==> src/rtl/nec_frame_decoder_pkg.sv <==
// Shared constants for the NEC frame decoder: pulse-width windows in ticks,
// FSM state codes and the received-frame layout.
package nec_frame_decoder_pkg;

    localparam logic [10:0] WIDTH_MAX      = 11'd2047;

    localparam logic [10:0] LEAD_MARK_MIN  = 11'd675;
    localparam logic [10:0] LEAD_MARK_MAX  = 11'd1125;
    localparam logic [10:0] LEAD_SPACE_MIN = 11'd338;
    localparam logic [10:0] LEAD_SPACE_MAX = 11'd562;
    localparam logic [10:0] REP_SPACE_MIN  = 11'd169;
    localparam logic [10:0] REP_SPACE_MAX  = 11'd281;
    localparam logic [10:0] BIT_MIN        = 11'd42;
    localparam logic [10:0] BIT_MAX        = 11'd70;
    localparam logic [10:0] ONE_MIN        = 11'd127;
    localparam logic [10:0] ONE_MAX        = 11'd211;

    localparam logic [2:0] ST_IDLE       = 3'd0;
    localparam logic [2:0] ST_LEAD_MARK  = 3'd1;
    localparam logic [2:0] ST_LEAD_SPACE = 3'd2;
    localparam logic [2:0] ST_BIT_MARK   = 3'd3;
    localparam logic [2:0] ST_BIT_SPACE  = 3'd4;
    localparam logic [2:0] ST_STOP_MARK  = 3'd5;
    localparam logic [2:0] ST_REP_MARK   = 3'd6;
    localparam logic [2:0] ST_CHECK      = 3'd7;

    // Bits arrive LSB-first, so the first byte on air lands in [7:0].
    typedef struct packed {
        logic [7:0] cmd_n;
        logic [7:0] cmd;
        logic [7:0] addr_n;
        logic [7:0] addr;
    } nec_frame_t;

    function automatic logic in_window(input logic [10:0] w, input logic [10:0] lo,
                                       input logic [10:0] hi);
        return (w >= lo) && (w <= hi);
    endfunction

endpackage

==> src/rtl/nec_frame_decoder_if.sv <==
// Byte stream handshake between the decoder and the downstream forwarding stage.
interface nec_frame_decoder_if;
    logic [7:0] o_byte;
    logic       o_byte_valid;
    logic       i_byte_ready;

    modport master (output o_byte, output o_byte_valid, input i_byte_ready);
    modport slave  (input o_byte, input o_byte_valid, output i_byte_ready);
endinterface

==> src/rtl/nec_frame_decoder_ir_input_conditioner.sv <==
// Synchronises the raw IR line, normalises it to mark=1, detects edges and
// produces the free-running measurement tick.
module nec_frame_decoder_ir_input_conditioner #(
    parameter int TICK_DIV      = 500,
    parameter bit IR_ACTIVE_LOW = 1'b1
) (
    input  logic clk,
    input  logic rst,
    input  logic ir_in,
    output logic mark,
    output logic rise,
    output logic fall,
    output logic tick
);
    localparam int CNT_W = (TICK_DIV > 1) ? $clog2(TICK_DIV) : 1;
    localparam logic [CNT_W-1:0] DIV_LAST = CNT_W'(TICK_DIV - 1);
    // Synchroniser resets to the idle (space) level so reset release creates no edge.
    localparam logic IDLE_LEVEL = IR_ACTIVE_LOW;

    logic [1:0]       sync_reg;
    logic             mark_d_reg;
    logic [CNT_W-1:0] div_reg;
    logic             tick_reg;

    always_ff @(posedge clk or posedge rst) begin
        if (rst) begin
            sync_reg   <= {2{IDLE_LEVEL}};
            mark_d_reg <= 1'b0;
        end else begin
            sync_reg   <= {sync_reg[0], ir_in};
            mark_d_reg <= mark;
        end
    end

    assign mark = IR_ACTIVE_LOW ? ~sync_reg[1] : sync_reg[1];
    assign rise = mark & ~mark_d_reg;
    assign fall = ~mark & mark_d_reg;

    always_ff @(posedge clk or posedge rst) begin
        if (rst) begin
            div_reg  <= '0;
            tick_reg <= 1'b0;
        end else if (div_reg == DIV_LAST) begin
            div_reg  <= '0;
            tick_reg <= 1'b1;
        end else begin
            div_reg  <= div_reg + CNT_W'(1);
            tick_reg <= 1'b0;
        end
    end

    assign tick = tick_reg;

endmodule

==> src/rtl/nec_frame_decoder.sv <==
// NEC IR frame decoder: measures mark/space widths, assembles the 32-bit frame,
// validates the inverse bytes and streams address then command downstream.
module nec_frame_decoder
    import nec_frame_decoder_pkg::*;
#(
    parameter int CLK_HZ         = 50_000_000,
    parameter int TICK_HZ        = 100_000,
    parameter bit IR_ACTIVE_LOW  = 1'b1,
    parameter bit CHECK_ADDR_INV = 1'b1
) (
    input  logic                      clk,
    input  logic                      rst,
    input  logic                      ir_in,
    nec_frame_decoder_if.master       stream,
    output logic [15:0]               o_addr,
    output logic [7:0]                o_cmd,
    output logic                      o_frame_valid,
    output logic                      o_repeat,
    output logic                      o_err,
    output logic                      o_overrun
);
    localparam int TICK_DIV = (CLK_HZ / TICK_HZ > 0) ? CLK_HZ / TICK_HZ : 1;

    logic        mark, rise, fall, tick, edge_any;
    logic [10:0] width_reg;
    logic [2:0]  state_reg;
    logic [4:0]  bit_cnt_reg;
    logic [31:0] shift_reg;
    logic        have_frame_reg;
    nec_frame_t  rx;
    logic        bit_width_ok, one_width_ok, frame_ok, check_pass, timeout;
    logic        handshake, stream_free, stream_sel_reg;
    logic [7:0]  cmd_hold_reg;

    nec_frame_decoder_ir_input_conditioner #(
        .TICK_DIV      (TICK_DIV),
        .IR_ACTIVE_LOW (IR_ACTIVE_LOW)
    ) u_cond (
        .clk   (clk),
        .rst   (rst),
        .ir_in (ir_in),
        .mark  (mark),
        .rise  (rise),
        .fall  (fall),
        .tick  (tick)
    );

    assign edge_any = rise | fall;

    always_ff @(posedge clk or posedge rst) begin
        if (rst)
            width_reg <= '0;
        else if (edge_any)
            width_reg <= '0;
        else if (tick && (width_reg != WIDTH_MAX))
            width_reg <= width_reg + 11'd1;
    end

    assign rx           = shift_reg;
    assign bit_width_ok = in_window(width_reg, BIT_MIN, BIT_MAX);
    assign one_width_ok = in_window(width_reg, ONE_MIN, ONE_MAX);
    assign frame_ok     = ((rx.cmd ^ rx.cmd_n) == 8'hFF) &&
                          (!CHECK_ADDR_INV || ((rx.addr ^ rx.addr_n) == 8'hFF));
    assign check_pass   = (state_reg == ST_CHECK) && frame_ok;
    // A line stuck without edges only matters once a frame is under way.
    assign timeout      = (state_reg != ST_IDLE) && (state_reg != ST_CHECK) &&
                          !edge_any && (width_reg == WIDTH_MAX);

    always_ff @(posedge clk or posedge rst) begin
        if (rst) begin
            state_reg      <= ST_IDLE;
            bit_cnt_reg    <= '0;
            shift_reg      <= '0;
            have_frame_reg <= 1'b0;
            o_addr         <= '0;
            o_cmd          <= '0;
            o_frame_valid  <= 1'b0;
            o_repeat       <= 1'b0;
            o_err          <= 1'b0;
        end else begin
            o_frame_valid <= 1'b0;
            o_repeat      <= 1'b0;
            o_err         <= 1'b0;
            case (state_reg)
                ST_IDLE: if (edge_any && mark) state_reg <= ST_LEAD_MARK;
                ST_LEAD_MARK: if (fall) begin
                    if (in_window(width_reg, LEAD_MARK_MIN, LEAD_MARK_MAX)) state_reg <= ST_LEAD_SPACE;
                    else begin state_reg <= ST_IDLE; o_err <= 1'b1; end
                end
                ST_LEAD_SPACE: if (rise) begin
                    bit_cnt_reg <= '0;
                    if (in_window(width_reg, LEAD_SPACE_MIN, LEAD_SPACE_MAX)) state_reg <= ST_BIT_MARK;
                    else if (in_window(width_reg, REP_SPACE_MIN, REP_SPACE_MAX)) state_reg <= ST_REP_MARK;
                    else begin state_reg <= ST_IDLE; o_err <= 1'b1; end
                end
                ST_BIT_MARK: if (fall) begin
                    if (bit_width_ok) state_reg <= ST_BIT_SPACE;
                    else begin state_reg <= ST_IDLE; o_err <= 1'b1; end
                end
                ST_BIT_SPACE: if (rise) begin
                    if (bit_width_ok || one_width_ok) begin
                        shift_reg   <= {one_width_ok, shift_reg[31:1]};
                        bit_cnt_reg <= bit_cnt_reg + 5'd1;
                        state_reg   <= (bit_cnt_reg == 5'd31) ? ST_STOP_MARK : ST_BIT_MARK;
                    end else begin
                        state_reg <= ST_IDLE;
                        o_err     <= 1'b1;
                    end
                end
                ST_STOP_MARK: if (fall) begin
                    if (bit_width_ok) state_reg <= ST_CHECK;
                    else begin state_reg <= ST_IDLE; o_err <= 1'b1; end
                end
                ST_REP_MARK: if (fall) begin
                    state_reg <= ST_IDLE;
                    if (bit_width_ok) o_repeat <= have_frame_reg;
                    else o_err <= 1'b1;
                end
                ST_CHECK: begin
                    state_reg <= ST_IDLE;
                    if (frame_ok) begin
                        o_addr         <= CHECK_ADDR_INV ? {8'h00, rx.addr} : {rx.addr_n, rx.addr};
                        o_cmd          <= rx.cmd;
                        o_frame_valid  <= 1'b1;
                        have_frame_reg <= 1'b1;
                    end else begin
                        o_err <= 1'b1;
                    end
                end
                default: state_reg <= ST_IDLE;
            endcase
            if (timeout) begin
                state_reg <= ST_IDLE;
                o_err     <= 1'b1;
            end
        end
    end

    // The accepting handshake is applied first so a frame checked on the same
    // cycle the command byte leaves can load straight into the freed stream.
    assign handshake   = stream.o_byte_valid & stream.i_byte_ready;
    assign stream_free = !stream.o_byte_valid || (handshake && stream_sel_reg);

    always_ff @(posedge clk or posedge rst) begin
        if (rst) begin
            stream.o_byte       <= '0;
            stream.o_byte_valid <= 1'b0;
            stream_sel_reg      <= 1'b0;
            cmd_hold_reg        <= '0;
            o_overrun           <= 1'b0;
        end else begin
            o_overrun <= 1'b0;
            if (handshake) begin
                if (!stream_sel_reg) begin
                    stream.o_byte  <= cmd_hold_reg;
                    stream_sel_reg <= 1'b1;
                end else begin
                    stream.o_byte_valid <= 1'b0;
                    stream_sel_reg      <= 1'b0;
                end
            end
            if (check_pass) begin
                if (stream_free) begin
                    stream.o_byte       <= rx.addr;
                    stream.o_byte_valid <= 1'b1;
                    stream_sel_reg      <= 1'b0;
                    cmd_hold_reg        <= rx.cmd;
                end else begin
                    o_overrun <= 1'b1;
                end
            end
        end
    end

endmodule

==> src/flat_wrapper.sv <==
// flat-port wrapper written by rule: the top's interface ports become plain ports
module nec_frame_decoder_flat import nec_frame_decoder_pkg::*;
#(
    parameter int CLK_HZ         = 50_000_000,
    parameter int TICK_HZ        = 100_000,
    parameter bit IR_ACTIVE_LOW  = 1'b1,
    parameter bit CHECK_ADDR_INV = 1'b1
)
  (clk, rst, ir_in, o_addr, o_cmd, o_frame_valid, o_repeat, o_err, o_overrun, stream_o_byte, stream_o_byte_valid, stream_i_byte_ready);
  nec_frame_decoder_if stream_i ();
  input  logic clk;
  input  logic rst;
  input  logic ir_in;
  output logic [15:0] o_addr;
  output logic [7:0] o_cmd;
  output logic o_frame_valid;
  output logic o_repeat;
  output logic o_err;
  output logic o_overrun;
  output wire logic [$bits(stream_i.o_byte)-1:0] stream_o_byte;
  output wire logic [$bits(stream_i.o_byte_valid)-1:0] stream_o_byte_valid;
  input wire logic [$bits(stream_i.i_byte_ready)-1:0] stream_i_byte_ready;
  assign stream_o_byte = stream_i.o_byte;
  assign stream_o_byte_valid = stream_i.o_byte_valid;
  assign stream_i.i_byte_ready = stream_i_byte_ready;
  nec_frame_decoder #(.CLK_HZ(CLK_HZ), .TICK_HZ(TICK_HZ), .IR_ACTIVE_LOW(IR_ACTIVE_LOW), .CHECK_ADDR_INV(CHECK_ADDR_INV)) u_core (.clk(clk), .rst(rst), .ir_in(ir_in), .stream(stream_i), .o_addr(o_addr), .o_cmd(o_cmd), .o_frame_valid(o_frame_valid), .o_repeat(o_repeat), .o_err(o_err), .o_overrun(o_overrun));
endmodule
==> config.mk <==
export PLATFORM = ihp-sg13g2
export DESIGN_NAME = nec_frame_decoder_flat
export DESIGN_NICKNAME = d
export VERILOG_FILES = /design/src/rtl/nec_frame_decoder_pkg.sv /design/src/rtl/nec_frame_decoder_if.sv /design/src/rtl/nec_frame_decoder_ir_input_conditioner.sv /design/src/rtl/nec_frame_decoder.sv /design/src/flat_wrapper.sv
export SDC_FILE = /design/constraint.sdc
export NUM_CORES = 1
export LEC_CHECK = 0
export BUFFER_PORTS_ARGS = -buffer_cell sg13g2_buf_2
export CORE_MARGIN = 22
export CORE_UTILIZATION = 34
export DETAILED_ROUTE_END_ITERATION = 10
export GPL_ROUTABILITY_DRIVEN = 0
export PLACE_DENSITY_LB_ADDON = 0.15
export SYNTH_ARGS = -nofsm -noshare
export SYNTH_HDL_FRONTEND = slang
export SYNTH_SLANG_ARGS = --single-unit
==> constraint.sdc <==
create_clock -name clk -period 2.9 [get_ports clk]
set_input_delay 0.58 -clock clk [delete_from_list [all_inputs] [get_ports clk]]
set_output_delay 0.58 -clock clk [all_outputs]
set_load 0.05 [all_outputs]
==> impl_metrics.ini, run 1 <==
[synth]
yosysWarningCount = 1
syn_inst = 478
syn_area_sq_um = 9690
synth.top_cells.by_area = dfrbpq_1 52%, mux2_1 14%, nor2_1 2.7%
synth-seq-cells = 103
synth.distinct_cells = 36
avgSynthCellArea_sq_um = 20.3
netlist_top_cells_count = 103 x dfrbpq_1, 76 x mux2_1, 36 x nor2_1, 25 x nand2_1, 20 x buf_1
synthMostInstantiatedCell = dfrbpq_1
yosys.area.top_type = dfrbpq_1
synthFlopType = dfrbpq_1
ys_seq_area_frac = 0.521
synth_top_area_share = 0.521

[route]
antenna_left = 0
drcViolationCount = 0
num_vias = 3545
wl_metal3_microns = 7370
dr_wl_metal4_microns = 246
via_per_inst = 6.55
drtPass1Iterations = 4
wl_metal2_microns = 8560
drt_iter0_drc = 154
routed_wl_microns = 16200
wl_per_cell_microns = 29.9

[run_status]
violations = max-fanout violations
status = complete, but fails checks

[floorplanning]
rows = 44
die_area_sq_um = 45300
taps = 0
die_h_microns = 213
coreArea_sq_um = 28000
die_w_microns = 213
start_util = 0.346
num_io_pins = 41

[placed_design]
hpwl_microns = 12200
portBuffers = 32
pre_cts_slack_ns = 0.746
place_inst = 515

[sta]
finalSetupTns_ns = 0
rsz0062_at_grt = no
drv_slew = 0
finClkSkew_ns = 0.0132
setup_violations = 0
post-route-period-util = 0.756
setup_ws_ns = 0.707
slew-limit-headroom = 0.794
finalHoldViolCount = 0
worst_pin_slew_ns = 0.517
fmax_mhz = 456
drv_fanout = 1
min_period_ns = 2.19
timing.hold.ws_ns = 0.196

[finish]
drive_gt1_frac = 0.111
final_nets = 538
multi_input_area_sq_um = 3860
area_delta_synth_final_pct = 7.60
num_antenna_cells = 0
instances_no_fill = 541
largest_reg_flops = 32
num-fill-cells = 1740
seqCellArea_sq_um = 5050

[global_route]
antenna_found_initial = 0
grt_use_total = 0.0504
grt-ovfl-total = 0
grt_max_degree = 17
grt_pass1_vias = 3819
grt_pass1_wl_microns = 25900

[clocking]
cts_sinks = 103
postCtsHoldBufs = 0
worstSkewPairLatency_ns = 0.30
clkTransAtPathRegs_ns = 0.03
htree_levels = 4
cts_buffer_depth = 2
root_buffer = buf_8
cts_tree = done
cts_buffers = 17
postCtsSetupBuffers = 0
cts-resized-gates = 0

[power_and_ir_drop]
ir_drop_mv = 4.97
p_per_area_nw_per_um2 = 325
cellLeakagePower_nw = 1160

[flow_run]
drv_cap = 0

[setup_path]
cp_common_cell = buf_1
rr_startpoint = u_core.width_reg[2]$_DFFE_PP0P_
cp-end-kind = flop
cp_cell_sequence = nand3_1 -> and4_1 -> a21o_1 -> o21ai_1 -> nor2_2 -> buf_1 -> buf_1 -> mux2_1
cp-start-kind = flop
slowest_stage = o21ai_1
reg2reg_depth = 8
slowest_delay_ns = 0.38
crit_path_max_fanout = 8
startpoint = u_core.width_reg[2]$_DFFE_PP0P_
criticalPathCategory = flop to flop
arrival_ns = 2.37
cp.required_ns = 3.07

[min_path]
hold_depth = 0
min_path_type = flop to flop
hp-start = u_core.u_cond.sync_reg[0]$_DFF_PP1_
where the power goes:
part | internal (W) | total, W | switching (W)
Combinational | 0.0000593 | 0.000175 | 0.000115
Sequential | 0.00195 | 0.00196 | 0.00000972
Clock | 0.000835 | 0.00126 | 0.000422
area by class of cell:
class	instances	share of cell area
flip-flops and latches	103	0.484
repair buffers	72	0.0557
multi-input cells	316	0.370
clock inverters	9	0.00470
clock buffers	17	0.0719
inverters	16	0.00835
tie cells	8	0.00557
worst paths after layout:
kind / slack (ns) / to
max: 0.71 / u_core.rx[15]$_DFFE_PP0P_
min: 0.20 / u_core.u_cond.sync_reg[1]$_DFF_PP1_
max reg2reg: 0.71 / u_core.rx[15]$_DFFE_PP0P_
min reg2reg: 0.20 / u_core.u_cond.sync_reg[1]$_DFF_PP1_
max in group asynchronous: 1.57 / u_core.o_overrun$_DFF_PP0_
min in group asynchronous: 0.64 / u_core.width_reg[1]$_DFFE_PP0P_
routing by layer:
metal | global-route usage | share of wire
Metal5 | 0 | 0.00056
Metal4 | 0 | 0.015
Metal2 | 0.125 | 0.53
Metal3 | 0.0814 | 0.46
kinds of logic after synthesis:
group | count (synthesis) | share of synthesized area
simple gates | 164 | 0.160
compound gates | 43 | 0.0464
xor+xnor | 33 | 0.0494
other cells | 1 | 0.000749
buf+inv | 58 | 0.0805
flops | 103 | 0.521
mux | 76 | 0.142
stage by stage:
step	util	area [sq um]	power, W
floorplan	-	9740	0.00212
global placement	0.344	9630	0.00215
detailed placement	0.344	9630	0.00215
CTS	0.372	10400	0.00342
global route	0.372	10400	0.00350
finish	0.372	10400	0.00339
worst max-delay path, delay by kind of cell (launching register included):
| family | cells | cell delay (ns) |
|---|---|---|
| AO/OA/AOI/OAI | 2 | 0.57 |
| buffers and inverters | 2 | 0.37 |
| flip-flops | 1 | 0.25 |
| multiplexers | 1 | 0.18 |
| AND/OR/NAND/NOR | 3 | 0.70 |
placed cells by master (no fill, tap or decap), types with 2 or more instances in the layout:
cell type / instances
a21o_1: 5
a21oi_1: 12
a221oi_1: 5
a22oi_1: 5
and2_1: 13
and3_1: 2
and4_1: 7
buf_1: 40
buf_16: 16
buf_2: 32
dfrbpq_1: 103
inv_1: 25
mux2_1: 76
nand2_1: 25
nand2b_1: 6
nand3_1: 16
nand4_1: 11
nor2_1: 36
nor2_2: 3
nor2b_1: 4
nor3_1: 13
nor3_2: 4
nor4_1: 8
nor4_2: 2
o21ai_1: 15
or2_1: 6
or3_1: 3
or4_1: 3
tielo: 8
xnor2_1: 17
xor2_1: 16
Power figures use the tool's default switching activity.
==> run 2: changes to the inputs <==
- clock period: 2.9 -> 1.8 ns (I/O delays scaled with it)
==> impl_metrics.ini, run 2 (synthesized netlist as in run 1, its figures left out) <==
[route]
routed_wl_microns = 16300
dr_wl_metal4_microns = 134
drtPass1Iterations = 4
wl_metal2_microns = 8550
num_vias = 3559
drcViolationCount = 0
wl_metal3_microns = 7640
antenna_left = 0
via_per_inst = 6.37
wl_per_cell_microns = 29.2
drt_iter0_drc = 170

[power_and_ir_drop]
p_sw_frac = 0.163
p_clk_frac = 0.370
cellLeakagePower_nw = 1150
p_per_area_nw_per_um2 = 517
p_int_w = 0.00458
power.total_w = 0.00547
comb_power_share = 0.053
ir_drop_mv = 7.29
seqPwrFrac = 0.578
p_switching_w = 0.000889

[sta]
worst_pin_slew_ns = 0.550
rsz0062_at_grt = no
min_period_ns = 1.68
finalHoldViolCount = 0
finalSetupTns_ns = 0
post-route-period-util = 0.935
fmax_mhz = 594
slew-limit-headroom = 0.781
drv_slew = 0
finClkSkew_ns = 0.00770
setup_violations = 0
drv_fanout = 1

[finish]
final_cell_mix = 103 x dfrbpq_1, 76 x mux2_1, 53 x buf_1
final_nets = 556
num_antenna_cells = 0
area_delta_synth_final_pct = 9.12
num-fill-cells = 1728
drive_gt1_frac = 0.118
largest_reg_flops = 32
final_common_cell = dfrbpq_1

[clocking]
cts_sinks = 103
clkTransAtPathRegs_ns = 0.03
worstSkewPairLatency_ns = 0.30
cts_tree = done
cts_buffers = 17
cts-resized-gates = 0
cts_buffer_depth = 2
htree_levels = 4
root_buffer = buf_8

[setup_path]
arrival_ns = 1.86
cp-end-kind = flop
crit_path_max_fanout = 6
rr_startpoint = u_core.width_reg[10]$_DFFE_PP0P_
slowest_stage = dfrbpq_1
slowest_delay_ns = 0.24
startpoint = u_core.width_reg[10]$_DFFE_PP0P_
cp-start-kind = flop
cp_cell_sequence = buf_1 -> nand4_1 -> buf_4 -> buf_1 -> nor3_2 -> a221oi_1 -> a22oi_1 -> and4_1 -> a22oi_1
criticalPathCategory = flop to flop
cp.required_ns = 1.97

[global_route]
grt_max_degree = 17
grt_use_total = 0.0497
grt-ovfl-total = 0
antenna_found_initial = 0
grt_pass1_wl_microns = 25400
grt_pass1_vias = 3796

[floorplanning]
die_h_microns = 213
taps = 0
die_area_sq_um = 45300
start_util = 0.346
die_w_microns = 213
coreArea_sq_um = 28000
num_io_pins = 41
rows = 44

[min_path]
min_path_type = primary input to flop
hp-start = ir_in

[flow_run]
drv_cap = 0

[run_status]
violations = max-fanout violations
status = complete, but fails checks

[placed_design]
portBuffers = 32
hpwl_microns = 12600
-- run 2: worst max-delay path, delay by kind of cell (launching register included) --
family	cells	cell delay [ns]
buffers and inverters	3	0.37
DFF	1	0.24
AOI/OAI and AO/OA	3	0.42
and+or+nand+nor	3	0.53
-- run 2: power by group through the flow --
stage	registers, W	clock network, W	logic [W]
5_1_grt	0.00316	0.00214	0.000318
6_report	0.00316	0.00202	0.000288
4_1_cts	0.00316	0.00206	0.000286
3_5_place_dp	0.00319	0	0.000285
3_3_place_gp	0.00319	0	0.000287
2_1_floorplan	0.00319	0	0.000222
-- run 2: stage by stage --
| stage | utilization | hold slack (ns) | cell area (sq um) | cells | setup WS, ns |
|---|---|---|---|---|---|
| 3_3_place_gp | 0.348 | 0.186 | 9760 | 532 | 0.141 |
| 6_report | 0.377 | 0.173 | 10600 | 559 | 0.118 |
| 4_1_cts | 0.377 | 0.160 | 10600 | 558 | 0.136 |
| 2_1_floorplan | - | 0.184 | 9740 | 485 | 0.331 |
| 5_1_grt | 0.377 | 0.155 | 10600 | 559 | 0.0245 |
| 3_5_place_dp | 0.348 | 0.184 | 9760 | 532 | 0.133 |
-- run 2: final timing paths --
kind	cells past startpoint	slack (ns)	end
setup reg to reg	9	0.12	u_core.state_reg[1]$_DFFE_PP0P_
max in group asynchronous	4	0.98	u_core.width_reg[3]$_DFFE_PP0P_
hold reg to reg	0	0.19	u_core.u_cond.sync_reg[1]$_DFF_PP1_
min in group asynchronous	3	0.45	u_core.rx[15]$_DFFE_PP0P_
setup / recovery	9	0.12	u_core.state_reg[1]$_DFFE_PP0P_
hold / removal	2	0.17	u_core.u_cond.sync_reg[0]$_DFF_PP1_
-- run 2: area by class of cell --
| type | count | area [sq um] | share of cell area |
|---|---|---|---|
| clock buffers | 17 | 749 | 0.0709 |
| clock inverters | 9 | 49.0 | 0.00463 |
| inverters | 16 | 88.9 | 0.00841 |
| multi-input cells | 316 | 3860 | 0.365 |
| flip-flops and latches | 103 | 5050 | 0.477 |
| tie cells | 8 | 58.1 | 0.00549 |
| repair buffers | 90 | 726 | 0.0686 |
-- run 2: metal layers --
layer | global-route usage | vias to the layer above | share of wire
Metal1 | - | 1883 | -
Metal2 | 0.119 | 1635 | 0.52
Metal3 | 0.0839 | 41 | 0.47
Metal4 | 0 | 0 | 0.0082
Metal5 | 0 | - | 0
-- run 2: what timing repair did --
item | 4_1_cts | 5_1_grt
setup buffers | 0 | 1
endpoints found under the setup margin | 0 | 1
hold buffers | 0 | 0
==> run 3: changes to the inputs <==
- ABC_AREA: not set -> 1
==> impl_metrics.ini, run 3 <==
[sta]
finClkSkew_ns = 0.0167
slew-limit-headroom = 0.870
post-route-period-util = 0.874
fmax_mhz = 636
drv_fanout = 1
setup_ws_ns = 0.228
drv_slew = 0
setup_violations = 0
worst_pin_slew_ns = 0.325
min_period_ns = 1.57
finalSetupTns_ns = 0
rsz0062_at_grt = no
finalHoldViolCount = 0
timing.hold.ws_ns = 0.169

[power_and_ir_drop]
power.total_w = 0.00536
ir_drop_mv = 12.3
cellLeakagePower_nw = 1120
p_per_area_nw_per_um2 = 504

[synth]
netlist_top_cells_count = 134 x nand2_1, 103 x dfrbpq_1, 80 x inv_1, 69 x o21ai_1, 51 x nor2_1
syn_area_sq_um = 9500
syn_inst = 631
synth_top_area_share = 0.531
synthFlopType = dfrbpq_1
yosys.area_share.simple = 0.252
synth_compound_area_frac = 0.112
synthMostInstantiatedCell = nand2_1
synth-seq-cells = 103
yosysWarningCount = 1
synth_xor_area_frac = 0.0122
ys_seq_area_frac = 0.531
yosys.area.top_type = dfrbpq_1
synth.distinct_cells = 32
muxShareOfSynthArea = 0.00382
synth_comb_area_leader = simple AND/OR/NAND/NOR gates
synth.top_cells.by_area = dfrbpq_1 53%, nand2_1 10%, o21ai_1 6.6%
avgSynthCellArea_sq_um = 15.1

[setup_path]
cp.required_ns = 1.97
cp-start-kind = flop
arrival_ns = 1.74
cp-end-kind = flop
criticalPathCategory = flop to flop
reg2reg_depth = 10
crit_path_max_fanout = 8

[clocking]
worstSkewPairLatency_ns = 0.30
postCtsHoldBufs = 0
cts_buffer_depth = 2
cts_sinks = 103
postCtsSetupBuffers = 0
htree_levels = 4
cts-resized-gates = 0
clkTransAtPathRegs_ns = 0.03
cts_tree = done
root_buffer = buf_8
cts_buffers = 17

[route]
antenna_left = 0
via_per_inst = 5.93
num_vias = 4216
drcViolationCount = 0
drt_iter0_drc = 181
wl_per_cell_microns = 24.5
drtPass1Iterations = 4
routed_wl_microns = 17400

[finish]
num_antenna_cells = 0
num-fill-cells = 1782
final_cell_mix = 134 x nand2_1, 103 x dfrbpq_1, 88 x inv_1
final_common_cell = nand2_1
area_delta_synth_final_pct = 11.9
final_nets = 708
largest_reg_flops = 32
drive_gt1_frac = 0.124
instances_no_fill = 711

[floorplanning]
die_area_sq_um = 44600
coreArea_sq_um = 27800
die_h_microns = 211
rows = 44
start_util = 0.342
die_w_microns = 211
taps = 0
num_io_pins = 41

[min_path]
min_path_type = primary input to flop
hold_depth = 2

[global_route]
busiest_layer = Metal2
grt_pass1_wl_microns = 27700
metal4_usage = 0
grt_pass1_vias = 4285
grt_use_metal2 = 0.135
antenna_found_initial = 0
grt-ovfl-total = 0
grt_use_metal3 = 0.0854
grt_use_total = 0.0538
grt_max_degree = 17

[placed_design]
place_inst = 685
portBuffers = 32
pre_cts_slack_ns = 0.250
hpwl_microns = 13600

[run_status]
status = complete, but fails checks
violations = max-fanout violations

[flow_run]
drv_cap = 0
## run 3: changes by cell type in the layout (fill, tap and decap cells not counted), sizes merged, moves of 9 or more
| cell | before | now |
|---|---|---|
| nand2 | 26 | 143 |
| mux2 | 76 | 2 |
| inv | 25 | 93 |
| o21ai | 15 | 69 |
| a21oi | 12 | 38 |
| nor2 | 39 | 60 |
| buf | 107 | 92 |
| xor2 | 16 | 1 |
| nand3 | 16 | 29 |
| and2 | 13 | 2 |
| xnor2 | 17 | 7 |
| nand4 | 11 | 2 |
| nor2b | 4 | 13 |
## run 3: routing by layer
metal / part of all wire / wire length, microns
Metal2: 0.54 / 9400
Metal3: 0.44 / 7620
Metal4: 0.022 / 385
Metal5: 0 / 0
## run 3: cells by family (layout without fill, tap and decap cells)
family / after synthesis / count (layout)
AND/OR/NAND/NOR: 290 / 290
AO/OA/AOI/OAI: 115 / 115
buffers and inverters: 112 / 185
flip-flops: 103 / 103
XOR/XNOR: 8 / 8
multiplexers: 2 / 2
other: 1 / 8
## run 3: final cells by class
class                      instances  area (sq um)  share of cell area
sequential                       103          5050               0.474
multi-input combinational        415          3620               0.340
inverter                          84           470              0.0442
clock buffer                      17           749              0.0705
tie                                8          58.1             0.00546
clock inverter                     9          49.0             0.00461
timing repair buffer              75           644              0.0606
## run 3: path summary, 6_finish.rpt
kind	slack [ns]	endpoint	startpoint
max	0.23	u_core.rx[2]$_DFFE_PP0P_	u_core.width_reg[1]$_DFFE_PP0P_
min	0.17	u_core.u_cond.sync_reg[0]$_DFF_PP1_	ir_in
max reg2reg	0.23	u_core.rx[2]$_DFFE_PP0P_	u_core.width_reg[1]$_DFFE_PP0P_
min reg2reg	0.19	u_core.u_cond.sync_reg[1]$_DFF_PP1_	u_core.u_cond.sync_reg[0]$_DFF_PP1_
max in group asynchronous	1.00	u_core.have_frame_reg$_DFFE_PP0P_	rst
min in group asynchronous	0.33	u_core.rx[25]$_DFFE_PP0P_	rst
## run 3: per-stage QoR
stage / util / instance area, sq um
floorplan: - / 9550
global route: 0.383 / 10600
global placement: 0.354 / 9840
detailed placement: 0.354 / 9840
CTS: 0.383 / 10600
finish: 0.383 / 10600
## run 3: worst max-delay path, cell delays in order, from the launching register on
cell	delay, ns
dfrbpq_1	0.22
nand2_1	0.10
nor2b_2	0.13
nand3_1	0.20
nand2_2	0.06
nand2_2	0.08
nand2_2	0.05
nand3_1	0.19
buf_4	0.16
buf_1	0.14
o21ai_1	0.10
## run 3: power by group
part | internal [W] | switching [W] | total, W
clock network | 0.00135 | 0.000680 | 0.00203
logic | 0.0000573 | 0.000133 | 0.000190
registers | 0.00312 | 0.0000158 | 0.00314
total | 0.00453 | 0.000828 | 0.00536
